### config.mk
export PLATFORM = asap7
export DESIGN_NAME = count_event_monitor
export DESIGN_NICKNAME = d
export VERILOG_FILES = /design/src/rtl/count_event_monitor.sv
export SDC_FILE = /design/constraint.sdc
export NUM_CORES = 1
export LEC_CHECK = 0
export BUFFER_PORTS_ARGS = -buffer_cell BUFx4_ASAP7_75t_R
export CORE_MARGIN = 3
export CORE_UTILIZATION = 35
export CORNER = BC
export CTS_CLUSTER_SIZE = 10
export DETAILED_ROUTE_END_ITERATION = 6
export REMOVE_ABC_BUFFERS = 1
export SYNTH_ARGS = -nofsm -noshare
export SYNTH_HDL_FRONTEND = slang
export SYNTH_SLANG_ARGS = --single-unit
### constraint.sdc
# times in ps, capacitances in fF
create_clock -name clk -period 300 [get_ports clk]
set_input_delay 30 -clock clk [delete_from_list [all_inputs] [get_ports clk]]
set_output_delay 30 -clock clk [all_outputs]
set_load 2 [all_outputs]
### src/rtl/count_event_monitor.sv
// Checks a free-running counter for wrap, stall and jump events. Each event is
// timestamped and queued in a first-word-fall-through FIFO with a valid/ready output.
module count_event_monitor #(
   parameter int CNT_W       = 4,
   parameter int TS_W        = 12,
   parameter int FIFO_DEPTH  = 4,
   parameter int STALL_LIMIT = 3
) (
   input  logic                          clk,
   input  logic                          reset,
   input  logic [CNT_W-1:0]              count_in,
   input  logic                          count_en,
   input  logic                          clear,
   output logic                          evt_valid,
   input  logic                          evt_ready,
   output logic [1:0]                    evt_type,
   output logic [CNT_W-1:0]              evt_value,
   output logic [TS_W-1:0]               evt_ts,
   output logic [7:0]                    wrap_count,
   output logic [$clog2(FIFO_DEPTH):0]   fifo_level,
   output logic                          overflow
);

   localparam int AW = $clog2(FIFO_DEPTH);
   localparam int LW = AW + 1;
   localparam int SW = $clog2(STALL_LIMIT + 1);
   localparam int RW = 2 + CNT_W + TS_W;
   localparam logic [LW-1:0] DEPTH      = LW'(FIFO_DEPTH);
   localparam logic [SW-1:0] STALL_MAX  = SW'(STALL_LIMIT);
   localparam logic [SW-1:0] STALL_FIRE = SW'(STALL_LIMIT - 1);
   localparam logic [1:0] EVT_WRAP  = 2'b01;
   localparam logic [1:0] EVT_STALL = 2'b10;
   localparam logic [1:0] EVT_JUMP  = 2'b11;

   logic [TS_W-1:0]  ts;
   logic [CNT_W-1:0] prev_count;
   logic [CNT_W-1:0] exp_count;
   logic             prev_en;
   logic             prev_valid;
   logic [SW-1:0]    stall_run;
   logic [SW-1:0]    stall_next;
   logic [RW-1:0]    mem [FIFO_DEPTH];
   logic [AW-1:0]    wr_ptr;
   logic [AW-1:0]    rd_ptr;
   logic [LW-1:0]    level;
   logic             det;
   logic [1:0]       det_type;
   logic             push;
   logic             pop;

   assign exp_count = prev_count + CNT_W'(1);

   always_comb begin
      det        = 1'b0;
      det_type   = 2'b00;
      stall_next = '0;
      if (prev_valid) begin
         if (prev_en) begin
            if (count_in == exp_count) begin
               if (&prev_count) begin
                  det      = 1'b1;
                  det_type = EVT_WRAP;
               end
            end else if (count_in == prev_count) begin
               stall_next = (stall_run == STALL_MAX) ? stall_run : stall_run + SW'(1);
               // Fires only on the transition into the limit, so once per run.
               if (stall_run == STALL_FIRE) begin
                  det      = 1'b1;
                  det_type = EVT_STALL;
               end
            end else begin
               det      = 1'b1;
               det_type = EVT_JUMP;
            end
         end else if (count_in != prev_count) begin
            det      = 1'b1;
            det_type = EVT_JUMP;
         end
      end
   end

   assign evt_valid  = (level != '0);
   assign pop        = evt_valid && evt_ready;
   assign push       = det && ((level < DEPTH) || pop);
   assign fifo_level = level;
   assign {evt_type, evt_value, evt_ts} = evt_valid ? mem[rd_ptr] : '0;

   always_ff @(posedge clk or negedge reset) begin
      if (!reset) begin
         ts         <= '0;
         prev_count <= '0;
         prev_en    <= 1'b0;
         prev_valid <= 1'b0;
         stall_run  <= '0;
         wr_ptr     <= '0;
         rd_ptr     <= '0;
         level      <= '0;
         wrap_count <= '0;
         overflow   <= 1'b0;
         for (int i = 0; i < FIFO_DEPTH; i++) mem[i] <= '0;
      end else begin
         prev_count <= count_in;
         prev_en    <= count_en;
         if (clear) begin
            ts         <= '0;
            prev_valid <= 1'b0;
            stall_run  <= '0;
            wr_ptr     <= '0;
            rd_ptr     <= '0;
            level      <= '0;
            wrap_count <= '0;
            overflow   <= 1'b0;
         end else begin
            ts         <= ts + TS_W'(1);
            prev_valid <= 1'b1;
            stall_run  <= stall_next;
            if (push) begin
               mem[wr_ptr] <= {det_type, count_in, ts};
               wr_ptr      <= wr_ptr + AW'(1);
            end
            if (pop) rd_ptr <= rd_ptr + AW'(1);
            if (push && !pop)      level <= level + LW'(1);
            else if (pop && !push) level <= level - LW'(1);
            if (det && !push) overflow <= 1'b1;
            // The tally counts wraps even when the FIFO drops the record.
            if (det && (det_type == EVT_WRAP) && (wrap_count != 8'hFF))
               wrap_count <= wrap_count + 8'd1;
         end
      end
   end

endmodule

==> results of run 1 <==
## cell type report
cell class / instances / share of cell area [%]
Clock inverter: 3 / 0.270
Tie cell: 108 / 4.86
Tap cell: 112 / 3.36
Multi-Input combinational cell: 361 / 38.4
Clock buffer: 13 / 1.35
Timing Repair Buffer: 72 / 6.98
Inverter: 59 / 2.66
Sequential cell: 108 / 42.1
## flip-flops by register name, indices dropped and copies added (netlist names)
register	flops
wr_ptr	2
ts	12
overflow	1
prev_valid	1
rd_ptr	2
wrap_count	8
fifo_level	3
mem	72
prev_count	4
prev_en	1
stall_run	2
## per-layer routing
| layer | vias to the layer above | part of all wire (%) | wire [µm] | track usage, % |
|---|---|---|---|---|
| M4 | 25 | 9.2 | 158 | 2.03 |
| M3 | 224 | 50 | 861 | 9.08 |
| M5 | 0 | 1.6 | 28 | 0.841 |
| M6 | 0 | 0 | 0 | 0 |
| M2 | 3185 | 39 | 675 | 9.95 |
| M7 | - | 0 | 0 | 0 |
| M1 | 2082 | - | - | - |
## synthesized netlist by cell type
cell | count | area [µm²]
DFFASRHQNx1 | 108 | 40.9
NAND2x1 | 67 | 5.86
INVx1 | 59 | 2.58
OA21x2 | 52 | 5.31
AND2x2 | 45 | 3.94
OA211x2 | 41 | 4.78
BUFx2 | 30 | 2.19
AO21x1 | 28 | 2.45
AOI21x1 | 28 | 3.27
NOR2x1 | 17 | 1.49
AND3x1 | 12 | 1.05
OR3x1 | 11 | 0.962
OR2x2 | 10 | 0.875
BUFx3 | 9 | 0.787
XOR2x2 | 8 | 1.28
AO221x1 | 6 | 0.875
XNOR2x2 | 6 | 0.962
AOI211x1 | 5 | 0.875
BUFx6f | 5 | 0.729
OAI21x1 | 5 | 0.583
NOR3x1 | 4 | 0.642
OR5x1 | 4 | 0.467
AO22x1 | 3 | 0.394
OR4x1 | 3 | 0.306
AND4x1 | 2 | 0.204
AO211x2 | 1 | 0.233
BUFx4f | 1 | 0.117
NAND3x1 | 1 | 0.160
NOR2x2 | 1 | 0.146
TIEHIx1 | 1 | 0.0437
XNOR2x1 | 1 | 0.175
## final timing paths
check | slack [ps] | to | from | cells after the start
setup / recovery | 18 | evt_value[1] | fifo_level[2]$_DFFE_PN0P_ | 5
hold / removal | 8 | fifo_level[2]$_DFFE_PN0P_ | clear | 3
setup reg to reg | 23 | mem[38]$_DFFE_PN0P_ | prev_count[0]$_DFF_PN0_ | 8
hold reg to reg | 40 | mem[56]$_DFFE_PN0P_ | mem[56]$_DFFE_PN0P_ | 1
max in group asynchronous | 213 | prev_count[0]$_DFF_PN0_ | reset | 4
min in group asynchronous | 10 | mem[7]$_DFFE_PN0P_ | reset | 3
## worst max-delay path, cell delays in order, from the launching register on
cell and delay [ps]:
DFFASRHQNx1 57, INVx1 26, OR3x2 46, BUFx3 29, OA21x2 17, BUFx4 19
## logic make-up (layout without fill, tap and decap cells)
| kind of cell | Yosys count | after routing |
|---|---|---|
| and+or+nand+nor | 177 | 177 |
| other | 1 | 108 |
| DFF | 108 | 108 |
| xor gates and xnor gates | 15 | 15 |
| AOI/OAI and AO/OA | 169 | 169 |
| buffers and inverters | 104 | 147 |
## cell usage in the layout (no fill, tap or decap), drive strengths merged, types with 8 or more instances in the layout
master and n:
NOR2 18, DFFASRHQN 108, AOI21 28, OA211 41, XOR2 8, NAND2 67, OA21 52, AND2 45
OR3 11, INV 62, AND3 12, BUF 85, AO21 28, TIEHI 108, OR2 10
## power breakdown
| part | switching, mW | internal, mW | total, mW |
|---|---|---|---|
| clock network | 0.182 | 0.106 | 0.288 |
| logic | 0.236 | 0.283 | 0.519 |
| registers | 0.0902 | 0.650 | 0.740 |
## per-stage QoR
step                hold WS [ps]  utilization, %
finish                      7.90            41.5
global route                4.31            41.5
CTS                         1.88            41.4
detailed placement          36.4            40.3
global placement            36.4            40.3
floorplan                   13.1               -
## what timing repair did
action | 4_1_cts | 5_1_grt
resized for setup | 0 | 1
setup endpoints to repair | 0 | 8
hold endpoints to repair | 44 | 3
hold buffers | 12 | 2
==> impl_metrics.ini, run 1 <==
[clock_network]
cts_buffers = 9
cts_setup_buffers = 0
clk_latency_ps = 52
cts_tree = done
clockRootBuffer = BUFx4
cts.sinks = 108
htreeDepth = 3
clkTransAtPathRegs_ps = 25
clk_path_buf_depth = 2

[drt]
vias_per_cell = 6.60
drt_wl_total_um = 1720
ant_nets = 0
drtPass1Iterations = 4
via_count = 5516
drc = 0
routedWlPerCell_um = 2.06
drt-initial-drc-count = 104

[placed_design]
portBuffers = 39
placed_cell_area_um2 = 94.6
gp_congestion = 0.537
pre_cts_ws_ps = 29.8
hpwl_um = 1180
dp.cells = 806

[timing]
maxSlewViolCount = 0
relSlewSlack_pct = 60.7
setup_ws_ps = 18.1
setup_viol = 0
max_freq_ghz = 3.55
period_minus_slack_ps = 282
rsz0062_at_grt = no
tightest_slew_ps = 126
timing.final.crit_share_pct = 94.0
hold_violations = 0
timing.setup.tns_ps = 0
fin_skew_ps = 4.67

[global_route]
grt_usage_pct = 4.51
grt_pass1_vias = 5117
grt_max_degree = 57
grt.overflow.total = 0
grt_pass1_wl_um = 2700

[floorplanning]
core.rowCount = 56
fp.dieH_um = 21.6
fp.dieArea_um2 = 465
io_pins = 40
coreArea_um2 = 234
start_util_pct = 36.1
fp.dieW_um = 21.6

[yosys]
synthDistinctLibCells = 31
synth-adder-area-share_pct = 0
syn_area_um2 = 84.7
ys_seq_elements = 108
yosys_warnings = 1
synth_simple_gate_area_share_pct = 19.0
synth_comb_area_leader = compound AO/OA/AOI/OAI gates
syn-instance-count = 574
synth_compound_area_share_pct = 22.2
ys_seq_area_share_pct = 48.4
synth_xor_area_share_pct = 2.86
postSynthAreaPerCell_um2 = 0.148

[finish]
num-fill-cells = 1151
stdcell_count = 836
diodes = 0
fin_nets = 728
design_area_um2 = 97.2
syn_to_final_growth_pct = 14.8
seq_area_um2 = 40.9
drive_above_1_share_pct = 34.9
multiInputGateArea_um2 = 37.3

[worst_setup_path]
crit_arrival_ps = 252
cp.required_ps = 270
endpoint_kind = output port
worstSetupPathType = reg -> out
critPathMaxFanout = 14
worstSetupStartpointType = register

[hold_path]
hold_class = in -> reg

[outcome]
status = finished clean

[power]
leakagePower_nw = 47.7
power_density_nw_per_um2 = 15900
vdd_drop_max_v = 0.00566
totalPowerFinal_mw = 1.55

[run]
maxCapViolations = 0
(Power assumes the default switching activity.)
==> run 2: changes to the inputs <==
--- a/config.mk
+++ b/config.mk
@@ -7,7 +7,7 @@
 export LEC_CHECK = 0
 export BUFFER_PORTS_ARGS = -buffer_cell BUFx4_ASAP7_75t_R
 export CORE_MARGIN = 3
-export CORE_UTILIZATION = 35
+export CORE_UTILIZATION = 37
 export CORNER = BC
 export CTS_CLUSTER_SIZE = 10
 export DETAILED_ROUTE_END_ITERATION = 6
==> impl_metrics.ini, run 2 (synthesized netlist as in run 1, its figures left out) <==
[worst_setup_path]
reg2reg_depth = 8
critPathMaxFanout = 16
crit_arrival_ps = 253
worstSetupStartpointType = register
r2r-start = prev_count[1]$_DFF_PN0_
r2r_setup_slack_ps = 30
cp.required_ps = 270
worstSetupPathType = reg -> out
r2r-end = mem[57]$_DFFE_PN0P_
endpoint_kind = output port

[clock_network]
cts_resized = 0
clk_latency_ps = 52
cts.sinks = 108
clkTransAtPathRegs_ps = 24
clk_path_buf_depth = 2
cts_buffers = 9
htreeDepth = 3
cts_tree = done
clockRootBuffer = BUFx4

[drt]
drt_wl_total_um = 1710
routedWlPerCell_um = 2.05
via_count = 5592
vias_per_cell = 6.69
ant_nets = 0
drtPass1Iterations = 4
drc = 0
drt-initial-drc-count = 144

[run]
maxCapViolations = 0

[floorplanning]
start_util_pct = 37.8
fp.dieW_um = 21.1
io_pins = 40
fp.dieArea_um2 = 446
fp.dieH_um = 21.1
core.rowCount = 55
coreArea_um2 = 224

[finish]
multiInputGateArea_um2 = 37.3
num-fill-cells = 1109
seq_area_um2 = 40.9
mostFrequentLayoutCells = 108 x DFFASRHQNx1, 108 x TIEHIx1, 67 x NAND2x1
reg_top3 = mem x72, ts x12, wrap_count x8
diodes = 0
fin_nets = 730
syn_to_final_growth_pct = 15.3
drive_above_1_share_pct = 35.0
largest_reg_flops = 72
design_area_um2 = 97.7
top_register = mem

[timing]
rsz0062_at_grt = no
period_minus_slack_ps = 283
setup_viol = 0
fin_skew_ps = 4.30
maxSlewViolCount = 0
tightest_slew_ps = 143
hold_violations = 0
max_freq_ghz = 3.53
timing.setup.tns_ps = 0
relSlewSlack_pct = 55.4
timing.final.crit_share_pct = 94.3

[power]
vdd_drop_max_v = 0.00467
leakagePower_nw = 48.2
power_density_nw_per_um2 = 15800

[global_route]
grt_usage_pct = 4.65
grt.overflow.total = 0
grt_max_degree = 56
grt_pass1_vias = 5170
grt_pass1_wl_um = 2730

[hold_path]
hold_class = in -> reg
min_from = count_en
hold_end = prev_en$_DFF_PN0_
hold_path_depth = 3

[outcome]
status = finished clean

[placed_design]
portBuffers = 39
hpwl_um = 1180
gp_congestion = 0.522
placed_cell_area_um2 = 94.9
-- run 2: changes by cell type in the layout (fill, tap and decap cells not counted) --
| cell | change |
|---|---|
| INVx5 | +2 |
| BUFx6f | +3 |
| OR3x1 | +1 |
| BUFx2 | -3 |
| OR3x2 | -1 |
| CKINVDCx5p33 | +1 |
| BUFx8 | -1 |
-- run 2: per-stage QoR --
| stage | hold slack (ps) | std cells | setup slack [ps] | util [%] | total power, mW |
|---|---|---|---|---|---|
| after floorplan | 13.1 | 636 | -0.701 | - | 1.15 |
| after global routing | 0.449 | 836 | 1.92 | 43.6 | 1.61 |
| after global placement | 36.4 | 807 | 40.4 | 42.4 | 1.27 |
| after CTS | 1.21 | 835 | 11.5 | 43.6 | 1.56 |
| final | 3.71 | 836 | 17.1 | 43.6 | 1.55 |
| after detailed placement | 36.5 | 807 | 37.9 | 42.4 | 1.27 |
-- run 2: routing by layer --
metal | wire (µm) | GRT usage (%) | up-vias
M1 | - | - | 2085
M2 | 688 | 10.5 | 3229
M3 | 831 | 9.21 | 256
M4 | 172 | 2.20 | 22
M5 | 17 | 0.647 | 0
M6 | 0 | 0 | 0
M7 | 0 | 0 | -
-- run 2: how the worst max path moves through the flow --
stage                                          from             endpoint  slack, ps  cells past startpoint
after floorplan             prev_count[1]$_DFF_PN0_  mem[36]$_DFFE_PN0P_       -0.7                      7
after global placement      prev_count[1]$_DFF_PN0_  mem[57]$_DFFE_PN0P_         40                      8
after detailed placement    prev_count[0]$_DFF_PN0_  mem[57]$_DFFE_PN0P_         38                      8
after CTS                 fifo_level[2]$_DFFE_PN0P_         evt_value[3]         12                      5
after global routing      fifo_level[2]$_DFFE_PN0P_         evt_value[3]          2                      5
final                     fifo_level[2]$_DFFE_PN0P_         evt_value[3]         17                      5
-- run 2: layout make-up --
| type | instances | share of cell area [%] |
|---|---|---|
| clock inverters | 6 | 0.806 |
| clock buffers | 10 | 1.02 |
| well taps | 110 | 3.28 |
| multi-input cells | 361 | 38.2 |
| repair buffers | 74 | 7.32 |
| flip-flops and latches | 108 | 41.9 |
| inverters | 59 | 2.64 |
| tie cells | 108 | 4.84 |
-- run 2: timing repair --
| item | in CTS | in global routing |
|---|---|---|
| hold buffers | 12 | 1 |
| setup buffers | 0 | 0 |
| hold endpoints to repair | 42 | 3 |
-- run 2: power breakdown --
part | internal (mW) | switching (mW) | total, mW
Sequential | 0.650 | 0.0903 | 0.740
Combinational | 0.284 | 0.235 | 0.519
Clock | 0.0920 | 0.195 | 0.287
Total | 1.03 | 0.521 | 1.55
-- run 2: critical path: stages (launching register included) --
cell and delay (ps):
DFFASRHQNx1 57, INVx1 26, OR3x1 42, BUFx3 33, OA21x2 20, BUFx4 19
==> run 3: changes to the inputs <==
==> constraint.sdc (replaced) <==
# times in ps, capacitances in fF
create_clock -name clk -period 300 [get_ports clk]
set_input_delay 75 -clock clk [delete_from_list [all_inputs] [get_ports clk]]
set_output_delay 75 -clock clk [all_outputs]
set_load 2 [all_outputs]
==> impl_metrics.ini, run 3 (synthesized netlist as in run 1, its figures left out) <==
[outcome]
status = finished clean

[floorplanning]
start_util_pct = 37.8
coreArea_um2 = 224
fp.dieArea_um2 = 446
fp.dieW_um = 21.1
core.rowCount = 55
io_pins = 40
fp.dieH_um = 21.1

[worst_setup_path]
worstSetupPathType = reg -> out
crit_arrival_ps = 214
cp_slowest_cell = DFFASRHQNx1
critPathTopFamily = flip-flops
r2r-start = prev_count[0]$_DFF_PN0_
endpoint_kind = output port
path_cells = BUFx6f > NAND2x1 > OA211x2 > OA21x2 > BUFx4
reg2reg_depth = 8
path_buf_inv = 2
worstSetupStartpointType = register
cpPeakStageDelay_ps = 51
r2r-end = mem[37]$_DFFE_PN0P_
cp.required_ps = 225
critPathMaxFanout = 33
r2r_setup_slack_ps = 43

[hold_path]
min_from = count_en
hold_path_depth = 1
hold_end = prev_en$_DFF_PN0_
hold_class = in -> reg

[finish]
syn_to_final_growth_pct = 15.2
largest_reg_flops = 72
diodes = 0
design_area_um2 = 97.5
finish.utilization_pct = 43.6
mostFrequentLayoutCells = 108 x DFFASRHQNx1, 108 x TIEHIx1, 67 x NAND2x1
drive_above_1_share_pct = 34.9
top_register = mem
fin_nets = 727
reg_top3 = mem x72, ts x12, wrap_count x8

[drt]
via_count = 5560
drt_wl_total_um = 1740
wl_m4_um = 165
routedWlPerCell_um = 2.09
drt-initial-drc-count = 89
ant_nets = 0
drc = 0
vias_per_cell = 6.68
routed-wl-m3_um = 847
drtPass1Iterations = 4
wl_m2_um = 696

[timing]
period_minus_slack_ps = 289
hold_violations = 0
tightest_slew_ps = 172
max_freq_ghz = 3.46
rsz0062_at_grt = no
fin_skew_ps = 4.04
relSlewSlack_pct = 46.3
setup_ws_ps = 10.9
timing.final.crit_share_pct = 96.4
setup_viol = 0
maxSlewViolCount = 0

[clock_network]
cts_tree = done
clkTransAtPathRegs_ps = 22
clk_path_buf_depth = 2
clk_latency_ps = 50
htreeDepth = 3
ctsHoldBuffers = 0
clockRootBuffer = BUFx4
cts_buffers = 9
cts.sinks = 108

[placed_design]
portBuffers = 39
gp_congestion = 0.544
hpwl_um = 1230
placed_cell_area_um2 = 96.0
pre_cts_ws_ps = 9.43

[power]
internal_power_mw = 1.02
power_switching_share_pct = 33.2
vdd_drop_max_v = 0.00367
p_switching_mw = 0.508
clkPwrFrac_pct = 17.6
leakagePower_nw = 49.1
power_frac_comb_pct = 34.1
power_density_nw_per_um2 = 15700
pwr-share-seq_pct = 48.3

[global_route]
grt_max_degree = 60
grt_usage_pct = 4.70
grt_pass1_wl_um = 2760
grt_pass1_vias = 5121
grt.overflow.total = 0

[run]
maxCapViolations = 0
[run 3: worst max-delay path by stage]
stage	from	endpoint	slack [ps]	cells past startpoint
after global placement	count_in[1]	mem[41]$_DFFE_PN0P_	12	9
after global routing	fifo_level[1]$_DFFE_PN0P_	evt_ts[5]	3	5
after CTS	rd_ptr[1]$_DFFE_PN0P_	evt_ts[5]	1	5
after detailed placement	count_in[1]	mem[41]$_DFFE_PN0P_	9	9
final	rd_ptr[1]$_DFFE_PN0P_	evt_ts[5]	11	5
after floorplan	rd_ptr[1]$_DFFE_PN0P_	evt_ts[9]	-43	2
[run 3: worst register-to-register path, stage delays in order (launching register included)]
cell and delay [ps]:
DFFASRHQNx1 61, XNOR2x1 23, OR5x1 39, OAI21x1 15
AO21x1 26, AOI211x1 27, BUFx6f 23, AND2x2 22
AOI21x1 8
[run 3: power by group through the flow]
| stage | clock network [mW] | logic, mW | registers, mW |
|---|---|---|---|
| 2_1_floorplan | 0 | 0.397 | 0.754 |
| 3_3_place_gp | 0 | 0.519 | 0.754 |
| 3_5_place_dp | 0 | 0.525 | 0.756 |
| 4_1_cts | 0.275 | 0.528 | 0.741 |
| 5_1_grt | 0.291 | 0.554 | 0.748 |
| 6_report | 0.270 | 0.522 | 0.740 |
[run 3: what timing repair did]
| action | in CTS | in global routing |
|---|---|---|
| gates resized for setup | 1 | 6 |
| setup endpoints to repair | 19 | 18 |
| gates cloned | 0 | 0 |
| setup buffers | 1 | 0 |
[run 3: layer usage]
metal	part of all wire, %	global-route usage [%]
M2	40	10.5
M3	49	9.44
M4	9.5	1.78
M5	1.7	1.06
M6	0	0
M7	0	0
[run 3: cell type report]
| type | instances | area, µm² |
|---|---|---|
| fill | 1120 | 126 |
| sequential | 108 | 40.9 |
| multi-input combinational | 361 | 37.3 |
| timing repair buffer | 71 | 7.39 |
| tie | 108 | 4.72 |
| tap | 110 | 3.21 |
| inverter | 59 | 2.61 |
| clock buffer | 11 | 1.06 |
| clock inverter | 4 | 0.321 |
[run 3: metrics by stage]
stage / setup TNS (ps) / total power [mW] / hold slack, ps / std cells
final: 0 / 1.53 / 25.8 / 832
after global routing: 0 / 1.59 / 21.2 / 832
after CTS: 0 / 1.54 / 23.8 / 832
after detailed placement: 0 / 1.28 / 39.9 / 816
after global placement: 0 / 1.27 / 39.4 / 816
after floorplan: -1338 / 1.15 / 38.4 / 636
